`config.mk`:
```
export PLATFORM = asap7
export DESIGN_NAME = ctl_perf_sampler
export DESIGN_NICKNAME = d
export VERILOG_FILES = /design/src/rtl/ctl_perf_pkg.sv /design/src/rtl/ctl_perf_timer.sv /design/src/rtl/ctl_perf_sampler.sv
export SDC_FILE = /design/constraint.sdc
export NUM_CORES = 1
export LEC_CHECK = 0
export BUFFER_PORTS_ARGS = -buffer_cell BUFx2_ASAP7_75t_R
export CORE_MARGIN = 1
export CORE_UTILIZATION = 58
export CORNER = BC
export DETAILED_ROUTE_END_ITERATION = 8
export PLACE_DENSITY = 0.82
export REMOVE_ABC_BUFFERS = 1
export SLEW_MARGIN = 15
export SYNTH_ARGS = -nofsm -noshare
export SYNTH_HDL_FRONTEND = slang
export SYNTH_HIERARCHICAL = 1
export SYNTH_MINIMUM_KEEP_SIZE = 0
export SYNTH_SLANG_ARGS = --single-unit
```
`constraint.sdc`:
```
# times in ps, capacitances in fF
create_clock -name clk_ni -period 505 [get_ports clk_ni]
set_input_delay 101 -clock clk_ni [delete_from_list [all_inputs] [get_ports clk_ni]]
set_output_delay 101 -clock clk_ni [all_outputs]
set_load 2 [all_outputs]
```
`src/rtl/ctl_perf_pkg.sv`:
```
// Shared definitions for the performance-counter sampler: sweep states,
// default header tag and header word layout.
package ctl_perf_pkg;

  typedef enum logic [2:0] {
    ST_IDLE,
    ST_HDR,
    ST_RD_LO,
    ST_RD_HI,
    ST_CLR_LO,
    ST_CLR_HI,
    ST_PUSH
  } state_t;

  localparam logic [7:0]  HDR_TAG_DEFAULT = 8'hA5;
  localparam int unsigned HDR_TAG_LSB     = 24;
  localparam int unsigned HDR_CNT_LSB     = 16;
  localparam int unsigned HDR_SEQ_LSB     = 0;

  // Header: {tag, 4'b0, register count minus one, sequence number}
  function automatic logic [31:0] hdr_word(input logic [7:0]  tag,
                                           input logic [3:0]  last,
                                           input logic [15:0] seq);
    logic [31:0] w;
    w = '0;
    w[HDR_TAG_LSB +: 8]  = tag;
    w[HDR_CNT_LSB +: 4]  = last;
    w[HDR_SEQ_LSB +: 16] = seq;
    return w;
  endfunction

endpackage

```
`src/rtl/ctl_perf_timer.sv`:
```
// Interval timer: one-cycle tick every i_period enabled cycles; a period
// change restarts the count.
module ctl_perf_timer (
  input  logic        clk_ni,
  input  logic        rst_ni,
  input  logic        i_enable,
  input  logic [15:0] i_period,
  output logic        o_tick
);

  logic [15:0] count_q;
  logic [15:0] period_q;
  logic [15:0] count_eff;
  logic        run;

  // A changed period is treated as count 0 in the same cycle it is seen
  always_comb begin
    run       = i_enable && (i_period != '0);
    count_eff = (i_period != period_q) ? '0 : count_q;
    o_tick    = run && (count_eff == (i_period - 16'd1));
  end

  always_ff @(posedge clk_ni) begin
    if (rst_ni) begin
      count_q  <= '0;
      period_q <= '0;
    end else begin
      period_q <= i_period;
      if (!run || o_tick) count_q <= '0;
      else                count_q <= count_eff + 16'd1;
    end
  end

endmodule

```
`src/rtl/ctl_perf_sampler.sv`:
```
// Sweeps N_REGS 32-bit counters through the 16-bit counter-block port and
// streams a header plus one word per counter, with optional clear-on-read.
module ctl_perf_sampler
  import ctl_perf_pkg::*;
#(
  parameter int unsigned N_REGS  = 13,
  parameter logic [7:0]  HDR_TAG = HDR_TAG_DEFAULT
) (
  input  logic        clk_ni,
  input  logic        rst_ni,
  input  logic        i_enable,
  input  logic [15:0] i_period,
  input  logic        i_trigger,
  input  logic        i_clear_on_read,
  output logic        o_block_sel,
  output logic        o_mni_reg_valid,
  output logic        o_mni_reg_write,
  output logic        o_mni_reg_ben,
  output logic        o_mni_reg_adr1,
  output logic        o_read_low,
  output logic [3:0]  o_reg_sel_enc,
  input  logic [15:0] i_dt_out,
  output logic [31:0] o_data,
  output logic        o_valid,
  input  logic        i_stall,
  output logic        o_overrun
);

  localparam logic [3:0] LAST = 4'(N_REGS - 1);

  state_t      state_q, state_d;
  logic [3:0]  sel_q, sel_d;
  logic [15:0] seq_q, seq_d;
  logic [31:0] data_q, data_d;
  logic        overrun_q;
  logic        tick;
  logic        start;

  ctl_perf_timer u_timer (
    .clk_ni   (clk_ni),
    .rst_ni   (rst_ni),
    .i_enable (i_enable),
    .i_period (i_period),
    .o_tick   (tick)
  );

  assign start         = (tick || i_trigger) && i_enable;
  assign o_reg_sel_enc = sel_q;
  assign o_overrun     = overrun_q;

  always_ff @(posedge clk_ni) begin
    if (rst_ni) begin
      state_q   <= ST_IDLE;
      sel_q     <= '0;
      seq_q     <= '0;
      data_q    <= '0;
      overrun_q <= 1'b0;
    end else begin
      state_q   <= state_d;
      sel_q     <= sel_d;
      seq_q     <= seq_d;
      data_q    <= data_d;
      overrun_q <= overrun_q || (start && (state_q != ST_IDLE));
    end
  end

  always_comb begin
    state_d         = state_q;
    sel_d           = sel_q;
    seq_d           = seq_q;
    data_d          = data_q;
    o_block_sel     = 1'b0;
    o_mni_reg_valid = 1'b0;
    o_mni_reg_write = 1'b0;
    o_mni_reg_ben   = 1'b0;
    o_mni_reg_adr1  = 1'b0;
    o_read_low      = 1'b0;
    o_valid         = 1'b0;
    o_data          = '0;
    case (state_q)
      ST_IDLE: begin
        if (start) begin
          state_d = ST_HDR;
          sel_d   = '0;
        end
      end
      ST_HDR: begin
        o_valid = 1'b1;
        o_data  = hdr_word(HDR_TAG, LAST, seq_q);
        if (!i_stall) begin
          state_d = ST_RD_LO;
          seq_d   = seq_q + 16'd1;
        end
      end
      ST_RD_LO: begin
        o_block_sel     = 1'b1;
        o_mni_reg_valid = 1'b1;
        o_read_low      = 1'b1;
        data_d          = {data_q[31:16], i_dt_out};
        state_d         = ST_RD_HI;
      end
      ST_RD_HI: begin
        o_block_sel     = 1'b1;
        o_mni_reg_valid = 1'b1;
        data_d          = {i_dt_out, data_q[15:0]};
        state_d         = i_clear_on_read ? ST_CLR_LO : ST_PUSH;
      end
      ST_CLR_LO: begin
        o_block_sel     = 1'b1;
        o_mni_reg_valid = 1'b1;
        o_mni_reg_write = 1'b1;
        o_mni_reg_ben   = 1'b1;
        state_d         = ST_CLR_HI;
      end
      ST_CLR_HI: begin
        o_block_sel     = 1'b1;
        o_mni_reg_valid = 1'b1;
        o_mni_reg_write = 1'b1;
        o_mni_reg_ben   = 1'b1;
        o_mni_reg_adr1  = 1'b1;
        state_d         = ST_PUSH;
      end
      ST_PUSH: begin
        o_valid = 1'b1;
        o_data  = data_q;
        if (!i_stall) begin
          if (sel_q == LAST) begin
            state_d = ST_IDLE;
          end else begin
            sel_d   = sel_q + 4'd1;
            state_d = ST_RD_LO;
          end
        end
      end
      default: state_d = ST_IDLE;
    endcase
  end

endmodule
```
`asap7_excerpts/config.mk`:
```
# From asap7/config.mk (excerpt)
# The design's config.mk overrides what is set with ?=.
export DONT_USE_CELLS          = *x1p*_ASAP7* *xp*_ASAP7*
export DONT_USE_CELLS          += SDF* ICG*
export MIN_ROUTING_LAYER       ?= M2
export MIN_CLK_ROUTING_LAYER   ?= M4
export MAX_ROUTING_LAYER       ?= M7
```
`asap7_excerpts/tech.lef`:
```
# From asap7/lef/asap7_tech_1x_201209.lef (excerpt)
LAYER M1
  TYPE ROUTING ;
  DIRECTION VERTICAL ;
  PITCH 0.036 ;
  WIDTH 0.018 ;
END M1
LAYER M2
  TYPE ROUTING ;
  DIRECTION HORIZONTAL ;
  WIDTH 0.018 ;
  PITCH 0.045 0.036 ;
END M2
LAYER M3
  TYPE ROUTING ;
  DIRECTION VERTICAL ;
  PITCH 0.036 ;
  WIDTH 0.018 ;
END M3
LAYER M4
  TYPE ROUTING ;
  DIRECTION HORIZONTAL ;
  PITCH 0.048 ;
  WIDTH 0.024 ;
END M4
LAYER M5
  TYPE ROUTING ;
  DIRECTION VERTICAL ;
  PITCH 0.048 ;
  WIDTH 0.024 ;
END M5
LAYER M6
  TYPE ROUTING ;
  DIRECTION HORIZONTAL ;
  PITCH 0.064 ;
  WIDTH 0.032 ;
END M6
LAYER M7
  TYPE ROUTING ;
  DIRECTION VERTICAL ;
  PITCH 0.064 ;
  WIDTH 0.032 ;
  TYPE ROUTING ;
  DIRECTION VERTICAL ;
END M7
# From asap7/lef/asap7sc7p5t_28_R_1x_220121a.lef (excerpt)
SITE asap7sc7p5t
  CLASS CORE ;
  SIZE 0.054 BY 0.270 ;
END asap7sc7p5t
```
`asap7_excerpts/setRC.tcl`:
```
# From asap7/setRC.tcl (excerpt)
# Resistance in kohm and capacitance in fF, per um of wire. Final timing uses extracted values instead.
set_layer_rc -layer M2 -resistance 4.62311E-02 -capacitance 1.84542E-01
set_layer_rc -layer M3 -resistance 3.63251E-02 -capacitance 1.53955E-01
set_layer_rc -layer M4 -resistance 2.03083E-02 -capacitance 1.89434E-01
set_layer_rc -layer M5 -resistance 1.93005E-02 -capacitance 1.71593E-01
set_layer_rc -layer M6 -resistance 1.18619E-02 -capacitance 1.76146E-01
set_layer_rc -layer M7 -resistance 1.25311E-02 -capacitance 1.47030E-01
set_wire_rc -signal -resistance 3.23151E-02 -capacitance 1.73323E-01
set_wire_rc -clock -resistance 5.13971E-02 -capacitance 1.44549E-01
```
`asap7_excerpts/cells.lib`:
```
/* Parts of the Liberty data used for synthesis and timing (excerpt, values as in the source). It
   holds, for a selection of cell families, the type with the most total area after synthesis of run
   1. Some cells of the worst setup path after layout of run 1 are included. Delay tables are given
   for some arcs of that path, cut to the rows and columns near its slews and loads. Where several
   tables fit an arc's edges, the slowest sets its delay; tables that set no delay on this path are
   left out. All files have the units and conditions of the first. Other cells, attributes and
   tables are omitted. */
/* asap7/lib/NLDM/asap7sc7p5t_AO_RVT_FF_nldm_211120.lib.gz */
library (asap7sc7p5t_AO_RVT_FF_nldm_211120) {
  delay_model : table_lookup;
  capacitive_load_unit (1,ff);
  leakage_power_unit : "1pW";
  time_unit : "1ps";
  voltage_unit : "1V";
  input_threshold_pct_fall : 50;
  input_threshold_pct_rise : 50;
  nom_temperature : 0;
  nom_voltage : 0.77;
  output_threshold_pct_fall : 50;
  output_threshold_pct_rise : 50;
  slew_lower_threshold_pct_fall : 10;
  slew_lower_threshold_pct_rise : 10;
  slew_upper_threshold_pct_fall : 90;
  slew_upper_threshold_pct_rise : 90;
  operating_conditions (PVT_0P77V_0C) {
    process : 1;
    temperature : 0;
    voltage : 0.77;
  }
  lu_table_template (delay_template_7x7_x1) {
    variable_1 : input_net_transition;
    variable_2 : total_output_net_capacitance;
  }
  cell (AO32x1_ASAP7_75t_R) {
    area : 0.11664;
    pin (Y) {
      direction : output;
      function : "(A1 * A2 * A3) + (B1 * B2)";
      timing () {
        related_pin : "A3";
        timing_sense : positive_unate;
        timing_type : combinational;
        when : "(A1 * A2 * B1 * !B2)";
        cell_fall (delay_template_7x7_x1) {
          index_1 ("5, 10");
          index_2 ("0.72, 1.44, 2.88");
          values ( \
            "21.8081, 24.2785, 28.3827", \
            "22.9858, 25.4616, 29.5861" \
          );
        }
      }
    }
    pin (A1) {
      direction : input;
      capacitance : 0.555933;
    }
    pin (A2) {
      direction : input;
      capacitance : 0.469737;
    }
    pin (A3) {
      direction : input;
      capacitance : 0.517448;
    }
    pin (B1) {
      direction : input;
      capacitance : 0.485909;
    }
    pin (B2) {
      direction : input;
      capacitance : 0.443089;
    }
  }
}
/* asap7/lib/NLDM/asap7sc7p5t_INVBUF_RVT_FF_nldm_220122.lib.gz */
library (asap7sc7p5t_INVBUF_RVT_FF_nldm_211120) {
  lu_table_template (delay_template_7x7_x1) {
    variable_1 : input_net_transition;
    variable_2 : total_output_net_capacitance;
  }
  cell (BUFx2_ASAP7_75t_R) {
    area : 0.0729;
    pin (Y) {
      direction : output;
      function : "A";
      timing () {
        related_pin : "A";
        timing_sense : positive_unate;
        timing_type : combinational;
        cell_rise (delay_template_7x7_x1) {
          index_1 ("5, 10, 20");
          index_2 ("2.88, 5.76");
          values ( \
            "15.1458, 19.2469", \
            "16.6819, 20.7855", \
            "19.4002, 23.4934" \
          );
        }
      }
    }
    pin (A) {
      direction : input;
      capacitance : 0.577042;
    }
  }
  cell (INVx2_ASAP7_75t_R) {
    area : 0.05832;
    pin (Y) {
      direction : output;
      function : "!A";
      timing () {
        related_pin : "A";
        timing_sense : negative_unate;
        timing_type : combinational;
        cell_rise (delay_template_7x7_x1) {
          index_1 ("10, 20");
          index_2 ("1.44, 2.88");
          values ( \
            "6.27745, 8.52927", \
            "8.25895, 11.2629" \
          );
        }
      }
    }
    pin (A) {
      direction : input;
      capacitance : 1.32045;
    }
  }
}
/* asap7/lib/NLDM/asap7sc7p5t_OA_RVT_FF_nldm_211120.lib.gz */
library (asap7sc7p5t_OA_RVT_FF_nldm_211120) {
  lu_table_template (delay_template_7x7_x1) {
    variable_1 : input_net_transition;
    variable_2 : total_output_net_capacitance;
  }
  cell (OAI21x1_ASAP7_75t_R) {
    area : 0.11664;
    pin (Y) {
      direction : output;
      function : "(!A1 * !A2) + (!B)";
      timing () {
        related_pin : "A2";
        timing_sense : negative_unate;
        timing_type : combinational;
        cell_fall (delay_template_7x7_x1) {
          index_1 ("20, 40");
          index_2 ("1.44, 2.88, 5.76");
          values ( \
            "10.1542, 13.3661, 19.3591", \
            "12.3779, 16.1787, 22.8269" \
          );
        }
      }
    }
    pin (A1) {
      direction : input;
      capacitance : 1.23921;
    }
    pin (A2) {
      direction : input;
      capacitance : 1.07892;
    }
    pin (B) {
      direction : input;
      capacitance : 1.37889;
    }
  }
}
/* asap7/lib/NLDM/asap7sc7p5t_SIMPLE_RVT_FF_nldm_211120.lib.gz */
library (asap7sc7p5t_SIMPLE_RVT_FF_nldm_250407) {
  lu_table_template (delay_template_7x7) {
    variable_1 : input_net_transition;
    variable_2 : total_output_net_capacitance;
  }
  cell (NAND2x1_ASAP7_75t_R) {
    area : 0.08748;
    cell_leakage_power : 73.0228;
    leakage_power () {
      value : 73.0228;
    }
    pin (Y) {
      direction : output;
      function : "(!A) + (!B)";
    }
    pin (A) {
      direction : input;
      capacitance : 1.07898;
    }
    pin (B) {
      direction : input;
      capacitance : 1.08055;
    }
  }
  cell (NOR2x1_ASAP7_75t_R) {
    area : 0.08748;
    pin (Y) {
      direction : output;
      function : "(!A * !B)";
      timing () {
        related_pin : "A";
        timing_sense : negative_unate;
        timing_type : combinational;
        cell_rise (delay_template_7x7) {
          index_1 ("20, 40, 80");
          index_2 ("5.76, 11.52");
          values ( \
            "23.694, 38.4751", \
            "28.227, 43.2802", \
            "34.8944, 52.2046" \
          );
        }
      }
    }
    pin (A) {
      direction : input;
      capacitance : 1.08944;
    }
    pin (B) {
      direction : input;
      capacitance : 1.10419;
    }
  }
  cell (XNOR2x2_ASAP7_75t_R) {
    area : 0.16038;
    cell_leakage_power : 154.365;
    leakage_power () {
      value : 154.365;
    }
    pin (Y) {
      direction : output;
      function : "(A * B) + (!A * !B)";
    }
    pin (A) {
      direction : input;
      capacitance : 1.08224;
    }
    pin (B) {
      direction : input;
      capacitance : 1.01434;
    }
  }
}
/* asap7/lib/NLDM/asap7sc7p5t_SEQ_RVT_FF_nldm_220123.lib */
library (asap7sc7p5t_SEQ_RVT_FF_nldm_220123) {
  cell (DFFHQNx1_ASAP7_75t_R) {
    area : 0.2916;
    leakage_power () {
      value : 150.698;
    }
    pin (QN) {
      direction : output;
      function : "IQN";
    }
    pin (CLK) {
      direction : input;
      capacitance : 0.52201;
    }
    pin (D) {
      direction : input;
      capacitance : 0.62135;
    }
    ff (IQN,IQNN) {
      clocked_on : "CLK";
      next_state : "!D";
    }
  }
}
```
Cells and area after synthesis of run 1, for the excerpt's cell types:

Cells by type
* DFFHQNx1: number 88, total area 25.661 sq um
* XNOR2x2: number 32, total area 5.132 sq um
* NAND2x1: number 45, total area 3.937 sq um
* BUFx2: number 34, total area 2.479 sq um
* OAI21x1: number 20, total area 2.333 sq um
* NOR2x1: number 21, total area 1.837 sq um
* AO32x1: number 4, total area 0.467 sq um
* INVx2: number 2, total area 0.117 sq um
* types not in the excerpt (28): number 284, total area 29.277 sq um
* all cells: number 530, total area 71.238 sq um

Cell delays on the worst setup path of the routed design of run 1:

With extracted wires. A load is pins plus wire; the timer also models wire resistance, so a delay can differ from the table's value at that load.

* kind: input to register
* arrival at the input port: 101.0 ps

Arc by arc
* BUFx2: pins A to Y, edge in and out rise to rise, wire delay to the input 0.0 ps, slew at the input 0.1 ps, output load 4.53 fF, cell delay 15.7 ps, arrival at the output 116.7 ps
* XNOR2x2: pins A to Y, edge in and out rise to fall, wire delay to the input 0.6 ps, slew at the input 17.2 ps, output load 0.74 fF, cell delay 26.3 ps, arrival at the output 143.7 ps
* OR4x1: pins D to Y, edge in and out fall to fall, wire delay to the input 0.1 ps, slew at the input 6.7 ps, output load 0.96 fF, cell delay 26.7 ps, arrival at the output 170.4 ps
* OR5x1: pins A to Y, edge in and out fall to fall, wire delay to the input 0.2 ps, slew at the input 11.1 ps, output load 11.10 fF, cell delay 55.2 ps, arrival at the output 225.8 ps
* NOR2x1: pins A to Y, edge in and out fall to rise, wire delay to the input 1.0 ps, slew at the input 66.3 ps, output load 7.91 fF, cell delay 38.5 ps, arrival at the output 265.4 ps
* BUFx3: pins A to Y, edge in and out rise to rise, wire delay to the input 0.6 ps, slew at the input 57.9 ps, output load 3.43 fF, cell delay 23.8 ps, arrival at the output 289.7 ps
* AOI21x1: pins A2 to Y, edge in and out rise to fall, wire delay to the input 0.1 ps, slew at the input 11.5 ps, output load 0.80 fF, cell delay 7.3 ps, arrival at the output 297.2 ps
* OR3x1: pins C to Y, edge in and out fall to fall, wire delay to the input 0.1 ps, slew at the input 11.3 ps, output load 0.59 fF, cell delay 20.4 ps, arrival at the output 317.6 ps
* OR5x1: pins A to Y, edge in and out fall to fall, wire delay to the input 0.0 ps, slew at the input 7.7 ps, output load 0.61 fF, cell delay 24.9 ps, arrival at the output 342.5 ps
* OR5x1: pins A to Y, edge in and out fall to fall, wire delay to the input 0.0 ps, slew at the input 10.5 ps, output load 2.21 fF, cell delay 31.8 ps, arrival at the output 374.4 ps
* INVx2: pins A to Y, edge in and out fall to rise, wire delay to the input 0.1 ps, slew at the input 19.7 ps, output load 1.29 fF, cell delay 7.9 ps, arrival at the output 382.4 ps
* OAI21x1: pins A1 to Y, edge in and out rise to fall, wire delay to the input 0.1 ps, slew at the input 9.1 ps, output load 2.77 fF, cell delay 10.8 ps, arrival at the output 393.2 ps
* NOR3x1: pins C to Y, edge in and out fall to rise, wire delay to the input 0.1 ps, slew at the input 17.5 ps, output load 1.27 fF, cell delay 12.5 ps, arrival at the output 405.9 ps
* OAI21x1: pins A2 to Y, edge in and out rise to fall, wire delay to the input 0.2 ps, slew at the input 22.6 ps, output load 2.91 fF, cell delay 13.8 ps, arrival at the output 419.8 ps
* AO21x1: pins B to Y, edge in and out fall to fall, wire delay to the input 0.1 ps, slew at the input 26.2 ps, output load 0.60 fF, cell delay 18.8 ps, arrival at the output 438.7 ps
* AO32x1: pins A3 to Y, edge in and out fall to fall, wire delay to the input 0.0 ps, slew at the input 7.2 ps, output load 0.70 fF, cell delay 22.3 ps, arrival at the output 461.0 ps

* arrival time: 461.1 ps
* data required time: 549.9 ps
* path slack: 88.8 ps

==> impl_metrics.json, run 1 <==
{
  "outcome": "finished, final reports clean",
  "rows": 40,
  "hold_viol_final": 0,
  "cp_common_cell": "OR5x1",
  "nets": 624,
  "finalWorstSetupSlack_ps": 88.8,
  "p_sw_frac": 0.264,
  "dp.final_hpwl_um": 933,
  "drc": 0,
  "grt_start_max_net_pins": 52,
  "clock_power_share": 0.330,
  "switchingPower_w": 0.000163,
  "finalSetupTns_ps": 0,
  "postCtsSetupBuffers": 0,
  "finalCriticalPeriod_ps": 416,
  "p_per_area_nw_per_um2": 7820,
  "preCtsSetupSlack_ps": 36.1,
  "crit_start": "i_period[6]",
  "io_buffers": 81,
  "cts_tree": "built",
  "synth.top_cell.area_share": 0.360,
  "place_congestion": 0.537,
  "synthTopCellsByArea": "DFFHQNx1 36%, XNOR2x2 7.2%, NAND2x1 5.5%",
  "area_growth_pct": 10.9,
  "ys_seq_elements": 88,
  "cts_sinks": 88,
  "ant_nets": 0,
  "start_util": 0.599,
  "die_area_um2": 171,
  "post_drt_wl_per_cell_um": 1.90,
  "slew_headroom": 0.293,
  "grt_overflow_total": 0,
  "dr_total_vias": 4894,
  "min_path_type": "reg -> reg",
  "min_period_over_period": 0.824,
  "start_kind": "input port",
  "die_y_um": 13.1,
  "die_w_um": 13.1,
  "rsz0062_at_grt": "false",
  "crit_slowest_cell": "OR5x1",
  "worst_path_largest_cell_delay_ps": 55,
  "synth_cells": 530,
  "htreeDepth": 3,
  "root_buffer": "BUFx4",
  "worstSetupEndpointType": "flop",
  "p_int_w": 0.000454,
  "min_from": "o_overrun$_SDFF_PP0_",
  "drt_iter0_drc": 148,
  "clk_pin_slew_ps": 18,
  "synth_flop_cell": "DFFHQNx1",
  "tightest_slew_ps": 226,
  "leakage_nw": 50.1,
  "crit_required_ps": 550,
  "num_antenna_cells": 0,
  "netlist_area_um2": 71.2,
  "drt_wl_total_um": 1270,
  "cts-hold-fix-buffers": 0,
  "comb_power_share": 0.186,
  "p_seq_frac": 0.484,
  "r2r-start": "u_timer/period_q[9]$_SDFF_PP0_",
  "async_flop_share": 0,
  "avgSynthCellArea_um2": 0.134,
  "fin_skew_ps": 4.06,
  "drive_gt1_frac": 0.431,
  "clk_latency_ps": 49,
  "dr.pass1.iters": 3,
  "grt_first_pass_wirelength_um": 2110,
  "yosys.area.top_type": "DFFHQNx1",
  "synth_common_cells": "88 x DFFHQNx1, 45 x NAND2x1, 36 x AND2x2",
  "setup_viol": 0,
  "synth_cell_type_count": 36,
  "cts_resized": 0,
  "fmax_mhz": 2400,
  "cts_buffers": 9,
  "slew_viol_final": 0,
  "synth_warnings": 33,
  "track_usage": 0.0940,
  "yosysSeqAreaShare": 0.360,
  "crit_chain": "BUFx2, XNOR2x2, OR4x1, OR5x1, NOR2x1, BUFx3, AOI21x1, OR3x1, OR5x1, OR5x1, INVx2, OAI21x1, NOR3x1, OAI21x1, AO21x1, AO32x1",
  "drv_cap": 0,
  "ios": 82,
  "via_per_inst": 7.30,
  "core_um2": 119,
  "fill_cells": 618,
  "synth_most_common_cell": "DFFHQNx1",
  "grt_pass1_vias": 4713,
  "critical_path_class": "in -> reg",
  "worstPathMaxFanout": 14,
  "clockBufferDepth": 2,
  "cp_data_arrival_time_ps": 461,
  "irDropWorstVdd_mv": 5.17
}
worst paths after layout:
| kind | to | slack [ps] | cells past startpoint |
|---|---|---|---|
| worst max-delay path | o_reg_sel_enc[1]$_SDFFE_PP0P_ | 89 | 16 |
| worst min-delay path | o_overrun$_SDFF_PP0_ | 47 | 2 |
| worst max register to register | o_reg_sel_enc[1]$_SDFFE_PP0P_ | 121 | 15 |
| worst min register to register | o_overrun$_SDFF_PP0_ | 47 | 2 |
state kept, by name (all words and copies together) (netlist names):
register	count
data_q	32
seq_q	16
o_overrun	1
u_timer/count_q	16
state_q	3
u_timer/period_q	16
o_reg_sel_enc	4
per-layer routing:
| metal | track usage | vias up | wire length (um) |
|---|---|---|---|
| M7 | 0 | - | 0 |
| M6 | 0 | 0 | 0 |
| M5 | 0.0276 | 0 | 41 |
| M4 | 0.0284 | 52 | 111 |
| M3 | 0.189 | 260 | 634 |
| M2 | 0.214 | 2631 | 486 |
| M1 | - | 1951 | - |
layout by cell type, fill, tap and decap left out, types with 9 or more instances in the layout:
cell,count
AO21x1,12
OAI21x1,20
OA211x2,32
OAI22x1,17
AND2x2,36
INVx1,28
OR2x2,11
DFFHQNx1,88
OR4x1,16
OR5x1,9
BUFx2,81
XOR2x2,19
NAND2x1,45
OR3x1,35
XNOR2x2,32
NOR2x1,21
AND3x1,16
BUFx4,9
power groups by stage:
stage          Combinational [W]  Sequential (W)  Clock (W)
6_report                0.000115        0.000299   0.000204
3_3_place_gp            0.000114        0.000309          0
2_1_floorplan          0.0000884        0.000308          0
3_5_place_dp            0.000114        0.000309          0
4_1_cts                 0.000115        0.000299   0.000206
5_1_grt                 0.000120        0.000299   0.000213
cell families (layout without fill, tap and decap cells):
| family | Yosys count | count (layout) | share of synthesized area |
|---|---|---|---|
| AND/OR/NAND/NOR | 214 | 214 | 0.279 |
| AO/OA/AOI/OAI | 103 | 103 | 0.173 |
| flip-flops | 88 | 88 | 0.360 |
| buffers and inverters | 72 | 132 | 0.0675 |
| XOR/XNOR | 53 | 53 | 0.120 |
cell type report:
type	instances	area, um2	area share
Tap cell	80	2.33	0.0295
Sequential cell	88	25.7	0.325
Inverter	30	1.34	0.0170
Clock inverter	1	0.321	0.00406
Multi-Input combinational cell	370	40.8	0.516
Timing Repair Buffer	87	6.43	0.0814
Clock buffer	14	2.14	0.0271
per-stage QoR:
step	hold slack [ps]	power [W]	std cells	area, um2	utilization
2_1_floorplan	44.6	0.000396	488	67.8	-
3_3_place_gp	48.1	0.000422	655	76.5	0.643
3_5_place_dp	47.5	0.000423	655	76.5	0.643
4_1_cts	47.6	0.000620	670	79.0	0.664
5_1_grt	48.9	0.000633	670	79.0	0.664
6_report	47.4	0.000617	670	79.0	0.664
critical path, delay by kind of cell:
kind	cells	cell delay (ps)
compound gates	5	73
buf+inv	3	47
xor+xnor	1	26
simple gates	7	210
Power figures use the tool's default switching activity.
==> inputs of run 2 (changes only) <==
- ABC_AREA: unset -> 1
- CORE_UTILIZATION: 58 -> 60
- PLACE_DENSITY: 0.82 -> 0.83
- clock period: 505 -> 400 ps (I/O delays scaled with it)
==> run 2 against run 1 <==
Non-clock buffer count up 8; final cell count increased by 33%; design area rose by 26%; sequential cell count stayed put; highest routed layer unchanged; global-route usage grew 0.45 points; sequential power grew 52%; sequential share of layout area shrank 6.7 points; synthesized cell count increased by 36%.
==> impl_metrics.json, run 2 <==
{
  "outcome": "finished, final reports clean",
  "die_w_um": 14.3,
  "layout_common_cells": "126 x NAND2x1, 108 x NOR2x1, 88 x DFFHQNx1",
  "fill_cells": 785,
  "rsz0062_at_grt": "false",
  "hold_viol_final": 0,
  "synth_flop_cell": "DFFHQNx1",
  "critical_path_class": "in -> reg",
  "grt_first_pass_wirelength_um": 2670,
  "largest_register_ffs": 32,
  "tightest_slew_ps": 127,
  "dr.pass1.iters": 4,
  "ys_seq_elements": 88,
  "largest_register": "data_q",
  "start_util": 0.608,
  "min_period_over_period": 0.878,
  "grt_pass1_vias": 5904,
  "die_y_um": 14.3,
  "worstPathMaxFanout": 12,
  "finalCriticalPeriod_ps": 351,
  "drive_gt1_frac": 0.324,
  "clk_pin_slew_ps": 24,
  "synth_warnings": 33,
  "setup_viol": 0,
  "yosys.area.top_type": "DFFHQNx1",
  "finalSetupTns_ps": 0,
  "dr_total_vias": 6015,
  "rows": 45,
  "yosysSeqAreaShare": 0.285,
  "synth.top_cell.area_share": 0.285,
  "die_area_um2": 203,
  "min_path_type": "reg -> reg",
  "drt_wl_total_um": 1610,
  "seqCellArea_um2": 25.7,
  "worst_path_largest_cell_delay_ps": 29,
  "drt_iter0_drc": 93,
  "area_growth_pct": 10.3,
  "cts-hold-fix-buffers": 0,
  "cts_resized": 0,
  "leakage_nw": 60.8,
  "synth_cells": 719,
  "num_antenna_cells": 0,
  "ios": 82,
  "io_buffers": 81,
  "grt_overflow_total": 0,
  "slew_viol_final": 0,
  "post_drt_wl_per_cell_um": 1.81,
  "netlist_area_um2": 90.1,
  "critical_path.top_delay_family": "simple AND/OR/NAND/NOR gates",
  "root_buffer": "BUFx4",
  "place_congestion": 0.555,
  "postCtsSetupBuffers": 0,
  "path_buf_inv": 1,
  "track_usage": 0.0984,
  "synthTopCellsByArea": "DFFHQNx1 28%, NAND2x1 12%, NOR2x1 10%",
  "layout_commonest_cell": "NAND2x1",
  "crit_slowest_cell": "XOR2x2",
  "multiInputGateArea_um2": 58.0,
  "synth_cell_type_count": 33,
  "whs_ps": 44.7,
  "p_per_area_nw_per_um2": 10400,
  "clk_latency_ps": 52,
  "via_per_inst": 6.76,
  "start_kind": "input port",
  "slew_headroom": 0.604,
  "cts_buffers": 9,
  "fmax_mhz": 2850,
  "htreeDepth": 3,
  "cts_tree": "built",
  "ant_nets": 0,
  "core_um2": 148,
  "clockBufferDepth": 2,
  "cts_sinks": 88,
  "crit_chain": "BUFx2, XOR2x2, NAND2x2, NOR2x2, NAND2x2, NOR2x2, NAND2x1, XOR2x2, AND3x1, NAND3x1, NOR3x1, OAI21x1, NAND2x1, OAI21x1, NOR2x2, NAND2x1, AOI21x1",
  "dp.final_hpwl_um": 1250,
  "drv_cap": 0,
  "synth_most_common_cell": "NAND2x1",
  "drc": 0,
  "grt_start_max_net_pins": 50,
  "synth_common_cells": "126 x NAND2x1, 108 x NOR2x1, 88 x DFFHQNx1",
  "fin_skew_ps": 4.41,
  "cp_data_arrival_time_ps": 388,
  "irDropWorstVdd_mv": 3.32,
  "avgSynthCellArea_um2": 0.125,
  "crit_required_ps": 436,
  "nets": 833,
  "async_flop_share": 0,
  "worstSetupEndpointType": "flop"
}
[run 2: power by group]
group / internal [W] / total (W) / switching [W]
sequential: 0.000408 / 0.000455 / 0.0000474
clock: 0.0000732 / 0.000220 / 0.000146
combinational: 0.000155 / 0.000357 / 0.000202
total: 0.000636 / 0.00103 / 0.000396
[run 2: cell type report]
type | count | share of cell area
multi-input combinational | 519 | 0.584
sequential | 88 | 0.258
timing repair buffer | 95 | 0.0729
inverter | 82 | 0.0367
tap | 90 | 0.0264
clock inverter | 7 | 0.0126
clock buffer | 9 | 0.00924
[run 2: cell families after synthesis]
family	after synthesis	synth area share
AOI/OAI and AO/OA	123	0.163
xor gates and xnor gates	59	0.105
buffers and inverters	112	0.0713
DFF	88	0.285
and+or+nand+nor	337	0.376
[run 2: worst paths after layout]
| check | from | to | depth (start not counted) | slack (ps) |
|---|---|---|---|---|
| setup / recovery | i_period[0] | o_reg_sel_enc[3]$_SDFFE_PP0P_ | 17 | 49 |
| hold / removal | seq_q[8]$_SDFFE_PP0P_ | seq_q[8]$_SDFFE_PP0P_ | 1 | 45 |
| setup reg to reg | u_timer/period_q[9]$_SDFF_PP0_ | o_reg_sel_enc[3]$_SDFFE_PP0P_ | 16 | 54 |
| hold reg to reg | seq_q[8]$_SDFFE_PP0P_ | seq_q[8]$_SDFFE_PP0P_ | 1 | 45 |
[run 2: stage by stage]
stage	cells	util	area [um2]	worst slack (ps)	power, W
after global routing	890	0.670	99.4	42.3	0.00106
final	890	0.670	99.4	48.9	0.00103
after global placement	874	0.656	97.2	13.0	0.000820
after floorplan	689	-	87.3	32.2	0.000753
after CTS	890	0.670	99.4	54.4	0.00103
after detailed placement	874	0.656	97.2	5.64	0.000824
[run 2: routing by layer]
layer	GRT usage	wire, um	vias up
M7	0	0	-
M6	0	0	0
M5	0.0287	50	0
M4	0.0306	125	61
M3	0.208	825	278
M2	0.208	610	3246
M1	-	-	2430
==> inputs of run 3 (changes only) <==
- ABC_AREA: 1 -> unset
- CORE_UTILIZATION: 60 -> 58
- PLACE_DENSITY: 0.83 -> 0.82
==> run 3 against run 2 <==
Setup slack lost 12 ps; maximum frequency down 3.4%; sequential share of layout area increased by 5.4 points; global-route usage hardly changed; core utilization is 2.0 points higher; count of clock-buffer cells in the layout grew 4.
==> impl_metrics.json, run 3 (same netlist as run 1, synthesis figures left out) <==
{
  "dr_total_vias": 5110,
  "worstSetupEndpointType": "output pin",
  "via_per_inst": 7.22,
  "ff2ff_path_depth": 15,
  "cts_sinks": 88,
  "rsz0062_at_grt": "false",
  "p_per_area_nw_per_um2": 9350,
  "clockBufferDepth": 2,
  "finalCriticalPeriod_ps": 363,
  "largest_register": "data_q",
  "die_y_um": 13.1,
  "seqCellArea_um2": 25.7,
  "fill_cells": 592,
  "ant_nets": 0,
  "worstPathMaxFanout": 16,
  "grt_overflow_total": 0,
  "die_area_um2": 171,
  "tightest_slew_ps": 218,
  "fin_skew_ps": 3.20,
  "slew_headroom": 0.320,
  "m4RoutedLength_um": 124,
  "m3_length_um": 657,
  "htreeDepth": 3,
  "setup_viol": 0,
  "whs_ps": 48.3,
  "grt_first_pass_wirelength_um": 2200,
  "postCtsSetupBuffers": 0,
  "cts-hold-fix-buffers": 0,
  "largest_register_ffs": 32,
  "clk_latency_ps": 49,
  "outcome": "finished, final reports clean",
  "whs_path_depth": 2,
  "layout_commonest_cell": "DFFHQNx1",
  "irDropWorstVdd_mv": 5.90,
  "clk_pin_slew_ps": 20,
  "crit_required_ps": 320,
  "cts_buffers": 9,
  "io_buffers": 81,
  "start_util": 0.599,
  "dp.final_hpwl_um": 998,
  "area_growth_pct": 15.3,
  "post_drt_wl_per_cell_um": 1.88,
  "ios": 82,
  "drv_cap": 0,
  "core_um2": 119,
  "grt_pass1_vias": 4916,
  "slew_viol_final": 0,
  "root_buffer": "BUFx4",
  "finalSetupTns_ps": 0,
  "hold_viol_final": 0,
  "num_antenna_cells": 0,
  "cts_tree": "built",
  "drt_iter0_drc": 129,
  "leakage_nw": 54.3,
  "crit_slowest_cell": "DFFHQNx1",
  "drt_wl_total_um": 1330,
  "rows": 40,
  "place_congestion": 0.545,
  "track_usage": 0.0979,
  "start_kind": "flop",
  "min_period_over_period": 0.908,
  "die_w_um": 13.1,
  "crit_chain": "INVx1, OR3x1, BUFx6f, OAI22x1, BUFx2",
  "min_path_type": "in -> reg",
  "cts_resized": 0,
  "layout_common_cells": "88 x DFFHQNx1, 81 x BUFx2, 45 x NAND2x1",
  "critical_path_class": "reg -> out",
  "top_layer": "M5",
  "fmax_mhz": 2750,
  "multiInputGateArea_um2": 40.8,
  "grt_start_max_net_pins": 38,
  "wl_m2_um": 501,
  "drc": 0,
  "nets": 662,
  "cp_data_arrival_time_ps": 283,
  "worst_path_largest_cell_delay_ps": 63,
  "drive_gt1_frac": 0.465,
  "dr.pass1.iters": 4
}
## run 3: changes by cell type in the layout (fill, tap and decap cells not counted), moves of 15 or more
cell     previous run  this run
NAND2x1           126        45
INVx1              80        28
NAND3x1            18         0
NOR2x1            108        21
BUFx3              12        40
XNOR2x2            16        32
OR4x1               1        16
XOR2x2             40        19
AND2x2             15        36
NOR2x2             17         0
OR3x1               0        35
AOI21x1            20         4
## run 3: layout make-up
class,instances,share of cell area
timing repair buffer,125,0.122
inverter,30,0.0163
clock inverter,2,0.00249
tap,80,0.0284
clock buffer,13,0.0222
sequential,88,0.312
multi-input combinational,370,0.496
## run 3: final timing paths
path / start / end / slack [ps]
worst max register to register: u_timer/period_q[9]$_SDFF_PP0_ / o_reg_sel_enc[2]$_SDFFE_PP0P_ / 46
worst max-delay path: state_q[1]$_SDFFE_PP0P_ / o_data[3] / 37
worst min-delay path: i_period[7] / u_timer/period_q[7]$_SDFF_PP0_ / 48
worst min register to register: u_timer/count_q[7]$_SDFF_PP0_ / u_timer/count_q[8]$_SDFF_PP0_ / 49
## run 3: power breakdown
part           internal (W)  switching, W  leakage (nW)  total (W)
Combinational     0.0000804     0.0000729          38.2   0.000153
Sequential         0.000359     0.0000185          14.4   0.000377
Clock              0.000120      0.000118          1.71   0.000237
Total              0.000559      0.000209          54.3   0.000768
## run 3: stage by stage
stage / total power (W) / worst slack [ps] / std cells / util / area (um2)
5_1_grt: 0.000787 / 29.5 / 708 / 0.690 / 82.1
6_report: 0.000768 / 36.6 / 708 / 0.690 / 82.1
3_5_place_dp: 0.000543 / -16.8 / 693 / 0.673 / 80.1
4_1_cts: 0.000770 / 40.8 / 708 / 0.690 / 82.1
3_3_place_gp: 0.000541 / -11.0 / 693 / 0.673 / 80.1
2_1_floorplan: 0.000500 / -47.2 / 488 / - / 67.8
## run 3: critical path, delay by kind of cell, from the launching register on
family / cells / cell delay (ps)
buffers and inverters: 3 / 82
AO/OA/AOI/OAI: 1 / 16
flip-flops: 1 / 63
AND/OR/NAND/NOR: 1 / 60
## run 3: layer usage
layer | track usage | vias up
M6 | 0 | 0
M1 | - | 2026
M2 | 0.215 | 2756
M3 | 0.202 | 268
M4 | 0.0310 | 60
M5 | 0.0301 | 0
M7 | 0 | -
